<file path="config.mk">
export PLATFORM = asap7
export DESIGN_NAME = battle_referee_flat
export DESIGN_NICKNAME = d
export VERILOG_FILES = /design/src/rtl/tank_game_pkg.sv /design/src/rtl/battle_referee_if.sv /design/src/rtl/battle_referee_hit_detect.sv /design/src/rtl/battle_referee.sv /design/src/flat_wrapper.sv
export SDC_FILE = /design/constraint.sdc
export NUM_CORES = 1
export LEC_CHECK = 0
export CORE_MARGIN = 1
export CORE_UTILIZATION = 61
export CORNER = TC
export CTS_CLUSTER_SIZE = 12
export DETAILED_ROUTE_END_ITERATION = 8
export DONT_BUFFER_PORTS = 1
export PLACE_DENSITY = 0.84
export RECOVER_POWER = 25
export SYNTH_ARGS = -nofsm -noshare
export SYNTH_HDL_FRONTEND = slang
export SYNTH_SLANG_ARGS = --single-unit
export TNS_END_PERCENT = 5
</file>
<file path="constraint.sdc">
# times in ps, capacitances in fF
create_clock -name clk -period 252 [get_ports clk]
set_input_delay 25.2 -clock clk [delete_from_list [all_inputs] [get_ports clk]]
set_output_delay 25.2 -clock clk [all_outputs]
set_load 2 [all_outputs]
</file>
<file path="src/rtl/tank_game_pkg.sv">
// Shared types and constants for the tank battle referee: FSM state encoding,
// winner codes and hit-point width.
package tank_game_pkg;

   localparam int HP_W = 2;

   typedef enum logic [1:0] {
      IDLE   = 2'd0,
      FLIGHT = 2'd1,
      JUDGE  = 2'd2,
      OVER   = 2'd3
   } state_t;

   localparam logic [1:0] WINNER_NONE  = 2'b00;
   localparam logic [1:0] WINNER_TANK1 = 2'b01;
   localparam logic [1:0] WINNER_TANK2 = 2'b10;

endpackage

</file>
<file path="src/rtl/battle_referee_if.sv">
// Signal bundle between the game field (master) and the referee (slave).
interface battle_referee_if;

   logic                            fire;
   logic [7:0]                      shell;
   logic [3:0]                      tank1_loc;
   logic [3:0]                      tank2_loc;
   logic                            restart;
   logic                            turn;
   logic [tank_game_pkg::HP_W-1:0]  hp1;
   logic [tank_game_pkg::HP_W-1:0]  hp2;
   logic                            hit;
   logic [1:0]                      winner;
   logic                            game_over;
   logic                            timeout;

   modport slave (
      input  fire, shell, tank1_loc, tank2_loc, restart,
      output turn, hp1, hp2, hit, winner, game_over, timeout
   );

   modport master (
      output fire, shell, tank1_loc, tank2_loc, restart,
      input  turn, hp1, hp2, hit, winner, game_over, timeout
   );

endinterface

</file>
<file path="src/rtl/battle_referee_hit_detect.sv">
// Combinational hit test: does the landed shell overlap the target tank's cell?
module hit_detect (
   input  logic [7:0] i_shell_q,
   input  logic       i_turn,
   input  logic [3:0] i_tank1_loc,
   input  logic [3:0] i_tank2_loc,
   output logic       o_hit_raw
);

   // Zero or multi-hot shells fall out of the same AND-reduce; no special case.
   assign o_hit_raw = i_turn ? |(i_shell_q[7:4] & i_tank1_loc)
                             : |(i_shell_q[3:0] & i_tank2_loc);

endmodule

</file>
<file path="src/rtl/battle_referee.sv">
// Turn-based tank battle referee: tracks turns, hit points and the winner.
// Optional turn-forfeit timer enabled by defining REFEREE_TURN_TIMEOUT_EN.
module battle_referee
   import tank_game_pkg::*;
#(
   parameter int HP_INIT     = 3,
   parameter int TIMEOUT_CYC = 255
) (
   input  logic            clk,
   input  logic            nrst,
   battle_referee_if.slave bus
);

   if (HP_INIT < 1 || HP_INIT > 3)           $error("HP_INIT out of range");
   if (TIMEOUT_CYC < 2 || TIMEOUT_CYC > 255) $error("TIMEOUT_CYC out of range");

   state_t          r_state,     w_state_nxt;
   logic            r_turn,      w_turn_nxt;
   logic [HP_W-1:0] r_hp1,       w_hp1_nxt;
   logic [HP_W-1:0] r_hp2,       w_hp2_nxt;
   logic            r_hit,       w_hit_nxt;
   logic [1:0]      r_winner,    w_winner_nxt;
   logic            r_game_over, w_game_over_nxt;
   logic [7:0]      r_shell_q,   w_shell_q_nxt;
   logic            w_hit_raw;
   logic [HP_W-1:0] w_hp_tgt;
   logic [HP_W-1:0] w_hp_new;
`ifdef REFEREE_TURN_TIMEOUT_EN
   logic [7:0]      r_idle_cnt,  w_idle_cnt_nxt;
   logic            r_timeout,   w_timeout_nxt;
`endif

   hit_detect u_hit_detect (
      .i_shell_q   (r_shell_q),
      .i_turn      (r_turn),
      .i_tank1_loc (bus.tank1_loc),
      .i_tank2_loc (bus.tank2_loc),
      .o_hit_raw   (w_hit_raw)
   );

   // Target is the tank that is not shooting; decrement saturates at zero.
   assign w_hp_tgt = r_turn ? r_hp1 : r_hp2;
   assign w_hp_new = (w_hit_raw && (w_hp_tgt != '0)) ? w_hp_tgt - HP_W'(1) : w_hp_tgt;

   always_comb begin
      // NOTE: every next value gets a default first so no latch is inferred.
      w_state_nxt     = r_state;
      w_turn_nxt      = r_turn;
      w_hp1_nxt       = r_hp1;
      w_hp2_nxt       = r_hp2;
      w_hit_nxt       = 1'b0;
      w_winner_nxt    = r_winner;
      w_game_over_nxt = r_game_over;
      w_shell_q_nxt   = r_shell_q;
`ifdef REFEREE_TURN_TIMEOUT_EN
      w_idle_cnt_nxt  = '0;
      w_timeout_nxt   = 1'b0;
`endif
      unique case (r_state)
         IDLE: begin
            if (bus.fire) begin
               w_state_nxt = FLIGHT;
            end
`ifdef REFEREE_TURN_TIMEOUT_EN
            else if (r_idle_cnt == 8'(TIMEOUT_CYC - 1)) begin
               w_turn_nxt    = ~r_turn;
               w_timeout_nxt = 1'b1;
            end else begin
               w_idle_cnt_nxt = r_idle_cnt + 8'd1;
            end
`endif
         end
         FLIGHT: begin
            w_shell_q_nxt = bus.shell;
            if (!bus.fire) w_state_nxt = JUDGE;
         end
         JUDGE: begin
            w_hit_nxt = w_hit_raw;
            if (r_turn) w_hp1_nxt = w_hp_new;
            else        w_hp2_nxt = w_hp_new;
            if (w_hit_raw && (w_hp_new == '0)) begin
               w_state_nxt     = OVER;
               w_game_over_nxt = 1'b1;
               w_winner_nxt    = r_turn ? WINNER_TANK2 : WINNER_TANK1;
            end else begin
               w_state_nxt = IDLE;
               w_turn_nxt  = ~r_turn;
            end
         end
         OVER: begin
            if (bus.restart) begin
               w_state_nxt     = IDLE;
               w_turn_nxt      = 1'b0;
               w_hp1_nxt       = HP_W'(HP_INIT);
               w_hp2_nxt       = HP_W'(HP_INIT);
               w_winner_nxt    = WINNER_NONE;
               w_game_over_nxt = 1'b0;
            end
         end
         default: w_state_nxt = IDLE;
      endcase
   end

   always_ff @(posedge clk or negedge nrst) begin
      if (!nrst) begin
         r_state     <= IDLE;
         r_turn      <= 1'b0;
         r_hp1       <= HP_W'(HP_INIT);
         r_hp2       <= HP_W'(HP_INIT);
         r_hit       <= 1'b0;
         r_winner    <= WINNER_NONE;
         r_game_over <= 1'b0;
         r_shell_q   <= '0;
`ifdef REFEREE_TURN_TIMEOUT_EN
         r_idle_cnt  <= '0;
         r_timeout   <= 1'b0;
`endif
      end else begin
         // NOTE: non-blocking assignments so every register updates from pre-edge values.
         r_state     <= w_state_nxt;
         r_turn      <= w_turn_nxt;
         r_hp1       <= w_hp1_nxt;
         r_hp2       <= w_hp2_nxt;
         r_hit       <= w_hit_nxt;
         r_winner    <= w_winner_nxt;
         r_game_over <= w_game_over_nxt;
         r_shell_q   <= w_shell_q_nxt;
`ifdef REFEREE_TURN_TIMEOUT_EN
         r_idle_cnt  <= w_idle_cnt_nxt;
         r_timeout   <= w_timeout_nxt;
`endif
      end
   end

   assign bus.turn      = r_turn;
   assign bus.hp1       = r_hp1;
   assign bus.hp2       = r_hp2;
   assign bus.hit       = r_hit;
   assign bus.winner    = r_winner;
   assign bus.game_over = r_game_over;
`ifdef REFEREE_TURN_TIMEOUT_EN
   assign bus.timeout   = r_timeout;
`else
   assign bus.timeout   = 1'b0;
`endif

endmodule

</file>
<file path="src/flat_wrapper.sv">
// flat-port wrapper written by rule: the top's interface ports become plain ports
module battle_referee_flat import tank_game_pkg::*;
#(
   parameter int HP_INIT     = 3,
   parameter int TIMEOUT_CYC = 255
)
  (clk, nrst, bus_fire, bus_shell, bus_tank1_loc, bus_tank2_loc, bus_restart, bus_turn, bus_hp1, bus_hp2, bus_hit, bus_winner, bus_game_over, bus_timeout);
  battle_referee_if bus_i ();
  input  logic clk;
  input  logic nrst;
  input wire logic [$bits(bus_i.fire)-1:0] bus_fire;
  input wire logic [$bits(bus_i.shell)-1:0] bus_shell;
  input wire logic [$bits(bus_i.tank1_loc)-1:0] bus_tank1_loc;
  input wire logic [$bits(bus_i.tank2_loc)-1:0] bus_tank2_loc;
  input wire logic [$bits(bus_i.restart)-1:0] bus_restart;
  output wire logic [$bits(bus_i.turn)-1:0] bus_turn;
  output wire logic [$bits(bus_i.hp1)-1:0] bus_hp1;
  output wire logic [$bits(bus_i.hp2)-1:0] bus_hp2;
  output wire logic [$bits(bus_i.hit)-1:0] bus_hit;
  output wire logic [$bits(bus_i.winner)-1:0] bus_winner;
  output wire logic [$bits(bus_i.game_over)-1:0] bus_game_over;
  output wire logic [$bits(bus_i.timeout)-1:0] bus_timeout;
  assign bus_i.fire = bus_fire;
  assign bus_i.shell = bus_shell;
  assign bus_i.tank1_loc = bus_tank1_loc;
  assign bus_i.tank2_loc = bus_tank2_loc;
  assign bus_i.restart = bus_restart;
  assign bus_turn = bus_i.turn;
  assign bus_hp1 = bus_i.hp1;
  assign bus_hp2 = bus_i.hp2;
  assign bus_hit = bus_i.hit;
  assign bus_winner = bus_i.winner;
  assign bus_game_over = bus_i.game_over;
  assign bus_timeout = bus_i.timeout;
  battle_referee #(.HP_INIT(HP_INIT), .TIMEOUT_CYC(TIMEOUT_CYC)) u_core (.clk(clk), .nrst(nrst), .bus(bus_i));
endmodule
</file>
* After elaboration in Yosys (flattened, before gate mapping)
Index checks and enable logic that the tools add are counted.
Widths: inputs -> output; s select.
** Word-level totals
- Bits of input ports :: 20
- Logic and storage cells :: 57
- Flip-flop bits (word level) :: 19
** Cells by class
- Equality and inequality tests :: 10
- Bitwise logic cells :: 3
- Reductions and logical operators :: 13
- Add/sub/neg operators :: 1
- Mux-type cells :: 22
** Operators with widths (number)
- $mux 2 :: 11
- $reduce_and 3->1 :: 5
- $pmux 2 s2 :: 3
- $ne 2x2->1 const B :: 5
- $and 4x4->4 :: 2
- $pmux 2 s4 :: 1
- $reduce_or 4->1 :: 2
- $mux 1 :: 5
- $eq 2x2->1 const B :: 2
- $logic_not 2->1 :: 2
- $ne 2x1->1 const B :: 2
- $pmux 1 s2 :: 2
- $reduce_bool 2->1 :: 2
- $eq 2x1->1 const B :: 1
- $logic_and 1x1->1 :: 2
- $sub 2x1->2 const B :: 1
- $not 1->1 :: 1

* Logic depth before layout (Yosys ltp)
Gate-level depths: netlist of run 1.
- Depth after elaboration :: 9
- Mapped depth :: 6
- Mapped depth without buffers :: 5

* Hierarchy
Synthesis of run 1 repeated with hierarchy kept, for this count alone.
** Second synthesis, totals
- Cell total of the unflattened synthesis :: 113
- Area, all modules :: 15.732 sq um
** By module, submodules not included
- battle_referee :: times used 1, cells each 106, area each 14.959 sq um, sequential area each 7.203 sq um
- hit_detect :: times used 1, cells each 7, area each 0.773 sq um, sequential area each 0.000 sq um

* Worst setup path after synthesis of run 1
Ideal clock, no wire load.
- Path kind :: flip-flop to flip-flop
- From :: register u_core.r_turn (netlist: u_core.bus.turn)
- To :: register u_core.r_turn (netlist: u_core.bus.turn)
- Library setup time :: 20.6 ps
- Data required time :: 231.4 ps
- Cell stages (with the launch flop) :: 7
- Slack :: 20.6 ps
- Path buffers :: 1
- Period minus slack after synthesis :: 231.4 ps
- Arrival time :: 210.8 ps
- Cells stage by stage :: DFFASRHQNx1 > BUFx12f > NAND2x2 > OA21x2 > NOR3x2 > NAND2x2 > AO221x2
** On the way
- Word-level cells in the longest chain between the ends :: 8
** Ends and longest elaborated chain
- from (decl) :: RTL line battle_referee.sv:18 : logic r_turn, w_turn_nxt;
- from (signal assigned) :: RTL line battle_referee.sv:121 : r_turn <= w_turn_nxt;
- branches (longest 8 deep; another with $sub 2x1->2)
Several ways; the timed one is not identified. The select of a mux whose other input is x is not followed.
A chain may end at the register's enable or synchronous reset.

* Final worst setup path of run 1
- From :: register u_core.r_turn (netlist: u_core.bus.turn)
- To :: register u_core.r_hp2[0] (netlist: u_core.bus.hp2[0])
** On the way
- Word-level cells in the longest chain between the ends :: 6
** Ends and longest elaborated chain
- branches (longest 6 deep; another with $sub 2x1->2)
- to (signal assigned) :: RTL line battle_referee.sv:109 : r_hp2 <= HP_W'(HP_INIT);
- to (signal assigned) :: RTL line battle_referee.sv:123 : r_hp2 <= w_hp2_nxt;
- to (decl) :: RTL line battle_referee.sv:20 : logic [HP_W-1:0] r_hp2, w_hp2_nxt;
Several ways; the timed one is not identified. The select of a mux whose other input is x is not followed.

==> results of run 1 <==
==> placed cells by master (no fill, tap or decap), drive strengths merged <==
cell type  instances
OR2                1
AO22               1
DFFASRHQN         19
OR3                5
AO221              1
TIEHI             19
OA31               1
TIELO              1
OAI21              2
NOR3               1
NAND2             15
NOR2               2
AND3               6
AOI21              4
AO21               7
OA222              2
OA21              10
OAI22              1
INV               20
OA211              1
AND2               2
BUF               32
AOI22              1
NAND3              1
AND4               2
==> layout make-up <==
cell class | count | area [sq um]
sequential | 19 | 7.20
multi-input combinational | 66 | 7.14
fill | 118 | 5.00
timing repair buffer | 28 | 2.19
inverter | 20 | 1.05
tap | 36 | 1.05
tie | 20 | 0.875
clock buffer | 4 | 0.423
==> power breakdown <==
part	internal, mW	switching, mW
Combinational	0.144	0.164
Clock	0.0289	0.0273
Sequential	0.149	0.0310
Total	0.322	0.223
==> critical path: stages, from the launching register on <==
cell and delay, ps:
DFFASRHQNx1 62, BUFx3 33, OA21x2 26, AOI22x1 37, AND3x1 37, OA31x2 29
==> path summary, 6_finish.rpt <==
check	end	start	slack, ps
min in group asynchronous	u_core.r_shell_q[4]	nrst	15
worst max register to register	u_core.bus.hp2[0]	u_core.bus.turn	9
worst min-delay path	u_core.r_state[1]	bus_fire	3
max in group asynchronous	u_core.bus.hit	nrst	174
worst min register to register	u_core.bus.game_over	u_core.bus.game_over	56
worst max-delay path	u_core.bus.hp2[0]	u_core.bus.turn	9
==> state kept, by name (all words and copies together), names as in the netlist <==
register              flops
u_core.bus.hp1            2
u_core.r_shell_q          8
u_core.bus.turn           1
u_core.bus.game_over      1
u_core.bus.hit            1
u_core.bus.hp2            2
u_core.r_state            2
u_core.bus.winner         2
==> per-stage QoR <==
step	worst slack (ps)	power, mW
3_3_place_gp	14.9	0.442
5_1_grt	2.80	0.563
4_1_cts	10.3	0.531
6_report	8.57	0.545
3_5_place_dp	13.2	0.447
2_1_floorplan	20.6	0.439
==> per-layer routing <==
layer,up-vias,routed length (microns)
M7,-,0
M6,0,0
M5,0,18
M4,22,49
M3,130,150
M2,606,88
M1,438,-
==> cells by family after synthesis <==
| logic type | count (synthesis) |
|---|---|
| simple gates | 35 |
| flops | 19 |
| compound gates | 31 |
| buf+inv | 25 |
| other cells | 2 |
==> what timing repair did <==
action / CTS / global route
hold buffers: 22 / 0
endpoints found under the hold margin: 30 / 0
setup endpoints to repair: 0 / 1
setup buffers: 0 / 2
==> impl_metrics.tcl, run 1 <==
set metrics [dict create \
    yosysSeqAreaShare_pct 44.3 \
    endpoint_kind "flop" \
    rows 18 \
    grt_first_pass_wirelength_microns 519 \
    die_y_microns 7.16 \
    yosysMostFrequentCell "DFFASRHQNx1" \
    cts.path.max_buffers 2 \
    fin_crit_ps 243 \
    whs_ps 2.57 \
    ir_worst_vdd_v 0.0131 \
    finalCritPeriodShare_pct 96.6 \
    fin_setup_tns_ps 0 \
    worst_slew_pin_slew_ps 89.3 \
    setup_viol 0 \
    antenna_cells 0 \
    whs_path_depth 3 \
    synthArstFlopShare_pct 100 \
    cap_viol_max_count 0 \
    synthDominantCellAreaShare_pct 44.3 \
    skew_ps 4.18 \
    placed_area_sq_um 17.7 \
    core_area_sq_um 24.9 \
    yosys_register_bits 19 \
    vias 1196 \
    cts_resized 0 \
    cellLeakagePower_nw 12.9 \
    cts_buffers 3 \
    power_per_cell_area_nw_per_um2 27300 \
    drive_gt1_share_pct 36.3 \
    h-tree-depth 1 \
    cts.root.buffer_cell "BUFx2" \
    numPortBuffers 0 \
    wl_microns 306 \
    synth-simple-area-share_pct 21.8 \
    place_inst 165 \
    hold_path.class "in -> reg" \
    synthTopCellsByCount "19 x DFFASRHQNx1, 17 x INVx1, 12 x NAND2x1" \
    synth_comb_area_leader "compound AO/OA/AOI/OAI gates" \
    crit_type "reg -> reg" \
    rsz0062_at_grt "false" \
    synthCells 112 \
    die-area_sq_um 51.3 \
    clk_pin_slew_ps 33 \
    cts_tree "built" \
    slew_violations 0 \
    num_io_pins 30 \
    first_global_vias 1222 \
    final_cells 193 \
    cp.required_ps 282 \
    yosysTopAreaCell "DFFASRHQNx1" \
    yosys_most_used_dff "DFFASRHQNx1" \
    max_freq_ghz 4.11 \
    gr-usage-m2_pct 15.8 \
    num-nets-final 178 \
    synth_compound_area_share_pct 22.2 \
    synth.top_cells.by_area "DFFASRHQNx1 44%, NAND2x1 6.5%, OA21x2 6.3%" \
    gr-total-overflow 0 \
    antenna_left 0 \
    grtUsageTotal_pct 8.06 \
    die_x_microns 7.16 \
    drtIter0Drc 36 \
    hpwl_microns 217 \
    status "finished clean" \
    arrival_ps 273 \
    synthAdderAreaFrac_pct 0 \
    wl_per_cell_microns 1.59 \
    grt-busiest-layer "M3" \
    yosys_warnings 1 \
    clk_latency_ps 46 \
    drc_errors 0 \
    final_cell_area_sq_um 19.9 \
    grt_use_m4_pct 3.31 \
    grt_max_degree 20 \
    dr.pass1.iters 3 \
    synth_xor_xnor_area_share_pct 0 \
    crit_fanout 8 \
    r2r_cells 5 \
    cts.sinks 19 \
    finalHoldViolations 0 \
    initial_utilization_pct 65.1 \
    use_m3_pct 16.5 \
    area_growth_syn_to_layout_pct 22.7 \
    gp_congestion 0.491 \
    avgViaCountPerCell 6.20 \
    start_kind "flop" \
    postLayoutCoreUtil_pct 79.9 \
    syn_area_sq_um 16.2 \
    ys_types 31 \
    syn_avg_cell_area_sq_um 0.145 \
    slew_headroom_pct 72.1 \
]
(Power assumes the default switching activity.)
==> run 2, diff against run 1 <==
--- a/config.mk
+++ b/config.mk
@@ -11,7 +11,7 @@
 export CTS_CLUSTER_SIZE = 12
 export DETAILED_ROUTE_END_ITERATION = 8
 export DONT_BUFFER_PORTS = 1
-export PLACE_DENSITY = 0.84
+export PLACE_DENSITY = 0.89
 export RECOVER_POWER = 25
 export SYNTH_ARGS = -nofsm -noshare
 export SYNTH_HDL_FRONTEND = slang
==> impl_metrics.tcl, run 2 (synthesis gave the netlist of run 1 again) <==
set metrics [dict create \
    final_cell_area_sq_um 19.4 \
    finalCritPeriodShare_pct 95.7 \
    rsz0062_at_grt "false" \
    gr-total-overflow 0 \
    cts.path.max_buffers 2 \
    hpwl_microns 216 \
    drc_errors 0 \
    initial_utilization_pct 65.1 \
    endpoint_kind "flop" \
    final_cell_mix "24 x BUFx2, 19 x DFFASRHQNx1, 19 x TIEHIx1" \
    placed_area_sq_um 17.7 \
    skew_ps 3.51 \
    finalHoldViolations 0 \
    drive_gt1_share_pct 34.6 \
    combPwrFrac_pct 55.9 \
    ir_worst_vdd_v 0.00989 \
    core_area_sq_um 24.9 \
    antenna_cells 0 \
    crit_fanout 8 \
    drtIter0Drc 52 \
    first_global_vias 1123 \
    internal-power_uw 301 \
    p_clk_share_pct 8.1 \
    cts_buffers 3 \
    wl_microns 288 \
    die_y_microns 7.16 \
    hold_path.class "in -> async" \
    wl_per_cell_microns 1.52 \
    seqPwrFrac_pct 36.0 \
    die-area_sq_um 51.3 \
    rows 18 \
    slew_violations 0 \
    num_io_pins 30 \
    crit_type "reg -> reg" \
    cellLeakagePower_nw 12.2 \
    top_register "u_core.r_shell_q" \
    cts.sinks 19 \
    cap_viol_max_count 0 \
    grt_max_degree 20 \
    start_kind "flop" \
    arrival_ps 270 \
    fin_crit_ps 241 \
    worst_slew_pin_slew_ps 86.9 \
    area_growth_syn_to_layout_pct 19.6 \
    clk_latency_ps 45 \
    status "finished clean" \
    grtUsageTotal_pct 7.44 \
    cts_setup_buffers 0 \
    num-nets-final 174 \
    dr.pass1.iters 2 \
    cts_tree "built" \
    h-tree-depth 1 \
    grt_first_pass_wirelength_microns 486 \
    avgViaCountPerCell 6.14 \
    max_freq_ghz 4.15 \
    power_per_cell_area_nw_per_um2 26700 \
    clk_pin_slew_ps 31 \
    cts.root.buffer_cell "BUFx2" \
    antenna_left 0 \
    cp.required_ps 281 \
    numPortBuffers 0 \
    postLayoutCoreUtil_pct 77.9 \
    largest_reg_flops 8 \
    setup_viol 0 \
    swShare_pct 41.8 \
    fin_setup_tns_ps 0 \
    vias 1160 \
    final_common_cell "BUFx2" \
    gp_congestion 0.499 \
    die_x_microns 7.16 \
    cts_resized 0 \
    slew_headroom_pct 72.8 \
    netSwitchingPower_uw 216 \
]
## run 2: changes by cell type in the layout (fill, tap and decap cells not counted)
| cell | delta |
|---|---|
| BUFx10 | -1 |
| BUFx2 | -1 |
| BUFx6f | -1 |
| BUFx3 | -1 |
## run 2: final cells by class
class                      instances  area [sq um]
clock buffer                       4         0.292
fill                             118          5.51
inverter                          20          1.05
multi-input combinational         66          7.14
sequential                        19          7.20
tap                               36          1.05
tie                               20         0.875
timing repair buffer              24          1.81
## run 2: layer usage
layer	track usage (%)	wire, microns
M3	15.3	142
M5	3.30	17
M6	0	0
M4	3.14	38
M2	14.7	89
M7	0	0
## run 2: worst max-delay path, stage by stage (launching register included)
cell	delay, ps
DFFASRHQNx1	60
BUFx3	32
OA21x2	25
AOI22x1	38
AND3x1	38
OA31x2	30
## run 2: power by group through the flow
| stage | Combinational (mW) | Sequential, mW | Clock [mW] |
|---|---|---|---|
| 2_1_floorplan | 0.258 | 0.181 | 0 |
| 3_3_place_gp | 0.253 | 0.188 | 0 |
| 3_5_place_dp | 0.257 | 0.189 | 0 |
| 4_1_cts | 0.288 | 0.186 | 0.0422 |
| 5_1_grt | 0.302 | 0.189 | 0.0447 |
| 6_report | 0.289 | 0.186 | 0.0419 |
## run 2: path summary, 6_finish.rpt
path                            cells past startpoint                  from                   end  slack (ps)
worst max-delay path                                5       u_core.bus.turn     u_core.bus.hp2[0]          11
worst min-delay path                                2                  nrst   u_core.r_shell_q[6]         0.9
worst max register to register                      5       u_core.bus.turn     u_core.bus.hp2[0]          11
worst min register to register                      1  u_core.bus.game_over  u_core.bus.game_over          57
max in group asynchronous                           2                  nrst     u_core.bus.hp1[1]         202
min in group clk                                    3              bus_fire     u_core.r_state[1]           3
## run 2: what timing repair did
action,in CTS,in global routing
hold endpoints to repair,30,0
setup endpoints to repair,0,0
hold buffers,20,0
## run 2: stage by stage
stage          setup slack (ps)  std cells  power, mW  hold slack [ps]
6_report                   10.8        189      0.518            0.900
3_3_place_gp               19.2        165      0.441           0.0475
4_1_cts                    11.0        189      0.516             2.03
5_1_grt                    1.71        189      0.535            0.830
2_1_floorplan              20.6        130      0.439            -1.47
3_5_place_dp               14.8        165      0.446           -0.121
==> run 3, diff against run 2 <==
--- a/config.mk
+++ b/config.mk
@@ -6,12 +6,12 @@
 export NUM_CORES = 1
 export LEC_CHECK = 0
 export CORE_MARGIN = 1
-export CORE_UTILIZATION = 61
+export CORE_UTILIZATION = 66
 export CORNER = TC
 export CTS_CLUSTER_SIZE = 12
 export DETAILED_ROUTE_END_ITERATION = 8
 export DONT_BUFFER_PORTS = 1
-export PLACE_DENSITY = 0.89
+export PLACE_DENSITY = 0.95
 export RECOVER_POWER = 25
 export SYNTH_ARGS = -nofsm -noshare
 export SYNTH_HDL_FRONTEND = slang
==> constraint.sdc (replaced) <==
# times in ps, capacitances in fF
create_clock -name clk -period 280 [get_ports clk]
set_input_delay 28 -clock clk [delete_from_list [all_inputs] [get_ports clk]]
set_output_delay 28 -clock clk [all_outputs]
set_load 2 [all_outputs]
==> impl_metrics.tcl, run 3 (synthesis gave the netlist of run 1 again) <==
set metrics [dict create \
    status "finished with violations" \
    violations "negative hold slack" \
    rsz0062_at_grt "false" \
    crit_fanout 15 \
    r2r_cells 4 \
    cts_resized 0 \
    multi_input_area_sq_um 7.14 \
    placed_area_sq_um 17.6 \
    worst_slew_pin_slew_ps 132 \
    whs_ps -0.289 \
    avgViaCountPerCell 6.10 \
    cts_hold_buf 19 \
    cts_setup_buffers 0 \
    wl_per_cell_microns 1.62 \
    setup_viol 0 \
    cts_buffers 3 \
    antenna_left 0 \
    die_y_microns 6.96 \
    drive_gt1_share_pct 34.2 \
    rows 18 \
    r2r_start "u_core.r_state[0]" \
    final_cell_mix "23 x BUFx2, 19 x DFFASRHQNx1, 19 x TIEHIx1" \
    arrival_ps 296 \
    grt_first_pass_wirelength_microns 510 \
    crit_type "reg -> reg" \
    clk_latency_ps 46 \
    num-nets-final 173 \
    dr.pass1.iters 3 \
    initial_utilization_pct 68.0 \
    final_common_cell "BUFx2" \
    clk_pin_slew_ps 35 \
    start_kind "flop" \
    h-tree-depth 1 \
    power_per_cell_area_nw_per_um2 24500 \
    antenna_cells 0 \
    cp.required_ps 311 \
    drtIter0Drc 14 \
    reg2reg_slack_ps 15 \
    hold_path.class "in -> async" \
    cap_viol_max_count 0 \
    gr-total-overflow 0 \
    postLayoutCoreUtil_pct 81.5 \
    fill_cells 100 \
    ir_worst_vdd_v 0.0105 \
    die_x_microns 6.96 \
    largest_reg_flops 8 \
    num_io_pins 30 \
    vias 1147 \
    fin_crit_ps 265 \
    top_register "u_core.r_shell_q" \
    cts.sinks 19 \
    skew_ps 4.34 \
    grt_max_degree 20 \
    gp_congestion 0.517 \
    hpwl_microns 223 \
    finalPower_uw 477 \
    final_cell_area_sq_um 19.5 \
    grtUsageTotal_pct 8.16 \
    worst_r2r_endpoint "u_core.r_shell_q[7]" \
    cts.root.buffer_cell "BUFx2" \
    numPortBuffers 0 \
    critPathLaunch "u_core.r_state[0]" \
    core_area_sq_um 23.9 \
    place_inst 164 \
    endpoint_kind "flop" \
    finalHoldViolations 1 \
    area_growth_syn_to_layout_pct 19.8 \
    slew_headroom_pct 58.6 \
    fin_setup_tns_ps 0 \
    drc_errors 0 \
    max_freq_ghz 3.77 \
    slew_violations 0 \
    cts.path.max_buffers 2 \
    finalCritPeriodShare_pct 94.8 \
    cellLeakagePower_nw 12.3 \
    final_cells 188 \
    cts_tree "built" \
    wl_microns 305 \
    regArea_sq_um 7.20 \
    first_global_vias 1193 \
    die-area_sq_um 48.4 \
]
-- run 3: cell types whose count changed in the layout (fill, tap and decap cells not counted) --
cell,change
BUFx3,-1
BUFx2,-1
BUFx10,+1
-- run 3: layer usage --
metal  vias up  wire (microns)  track usage (%)
M6           0               0                0
M4          18              31             2.72
M7           -               0                0
M3          87             163             18.6
M5           0              15             3.04
M1         429               -                -
M2         613              95             15.2
-- run 3: report_power, final --
part	internal, mW	total, mW	leakage [nW]	switching, mW
combinational	0.119	0.249	8.41	0.130
sequential	0.134	0.177	3.40	0.0422
clock	0.0260	0.0516	0.512	0.0256
total	0.279	0.477	12.3	0.198
-- run 3: layout make-up --
type	count	share of cell area [%]
multi-input combinational	66	36.7
tap	36	5.39
tie	20	4.49
timing repair buffer	23	8.84
sequential	19	37.0
clock buffer	4	2.17
inverter	20	5.39
-- run 3: worst max-delay path by stage --
stage                               end  depth (start not counted)
finish              u_core.r_shell_q[7]                          4
global route        u_core.r_shell_q[7]                          4
CTS                 u_core.r_shell_q[7]                          4
detailed placement      u_core.bus.turn                          5
global placement        u_core.bus.turn                          5
floorplan               u_core.bus.turn                          6
-- run 3: metrics by stage --
stage,worst slack [ps],hold WS (ps)
after global placement,28.0,2.95
after global routing,8.10,0.820
final,14.7,-0.289
after detailed placement,22.8,2.89
after floorplan,48.6,1.33
after CTS,19.2,0.300
-- run 3: critical path, stage by stage, from the launching register on --
cell and delay (ps):
DFFASRHQNx1 99, INVx8 19, NAND2x1 66, OA21x2 42
BUFx2 19
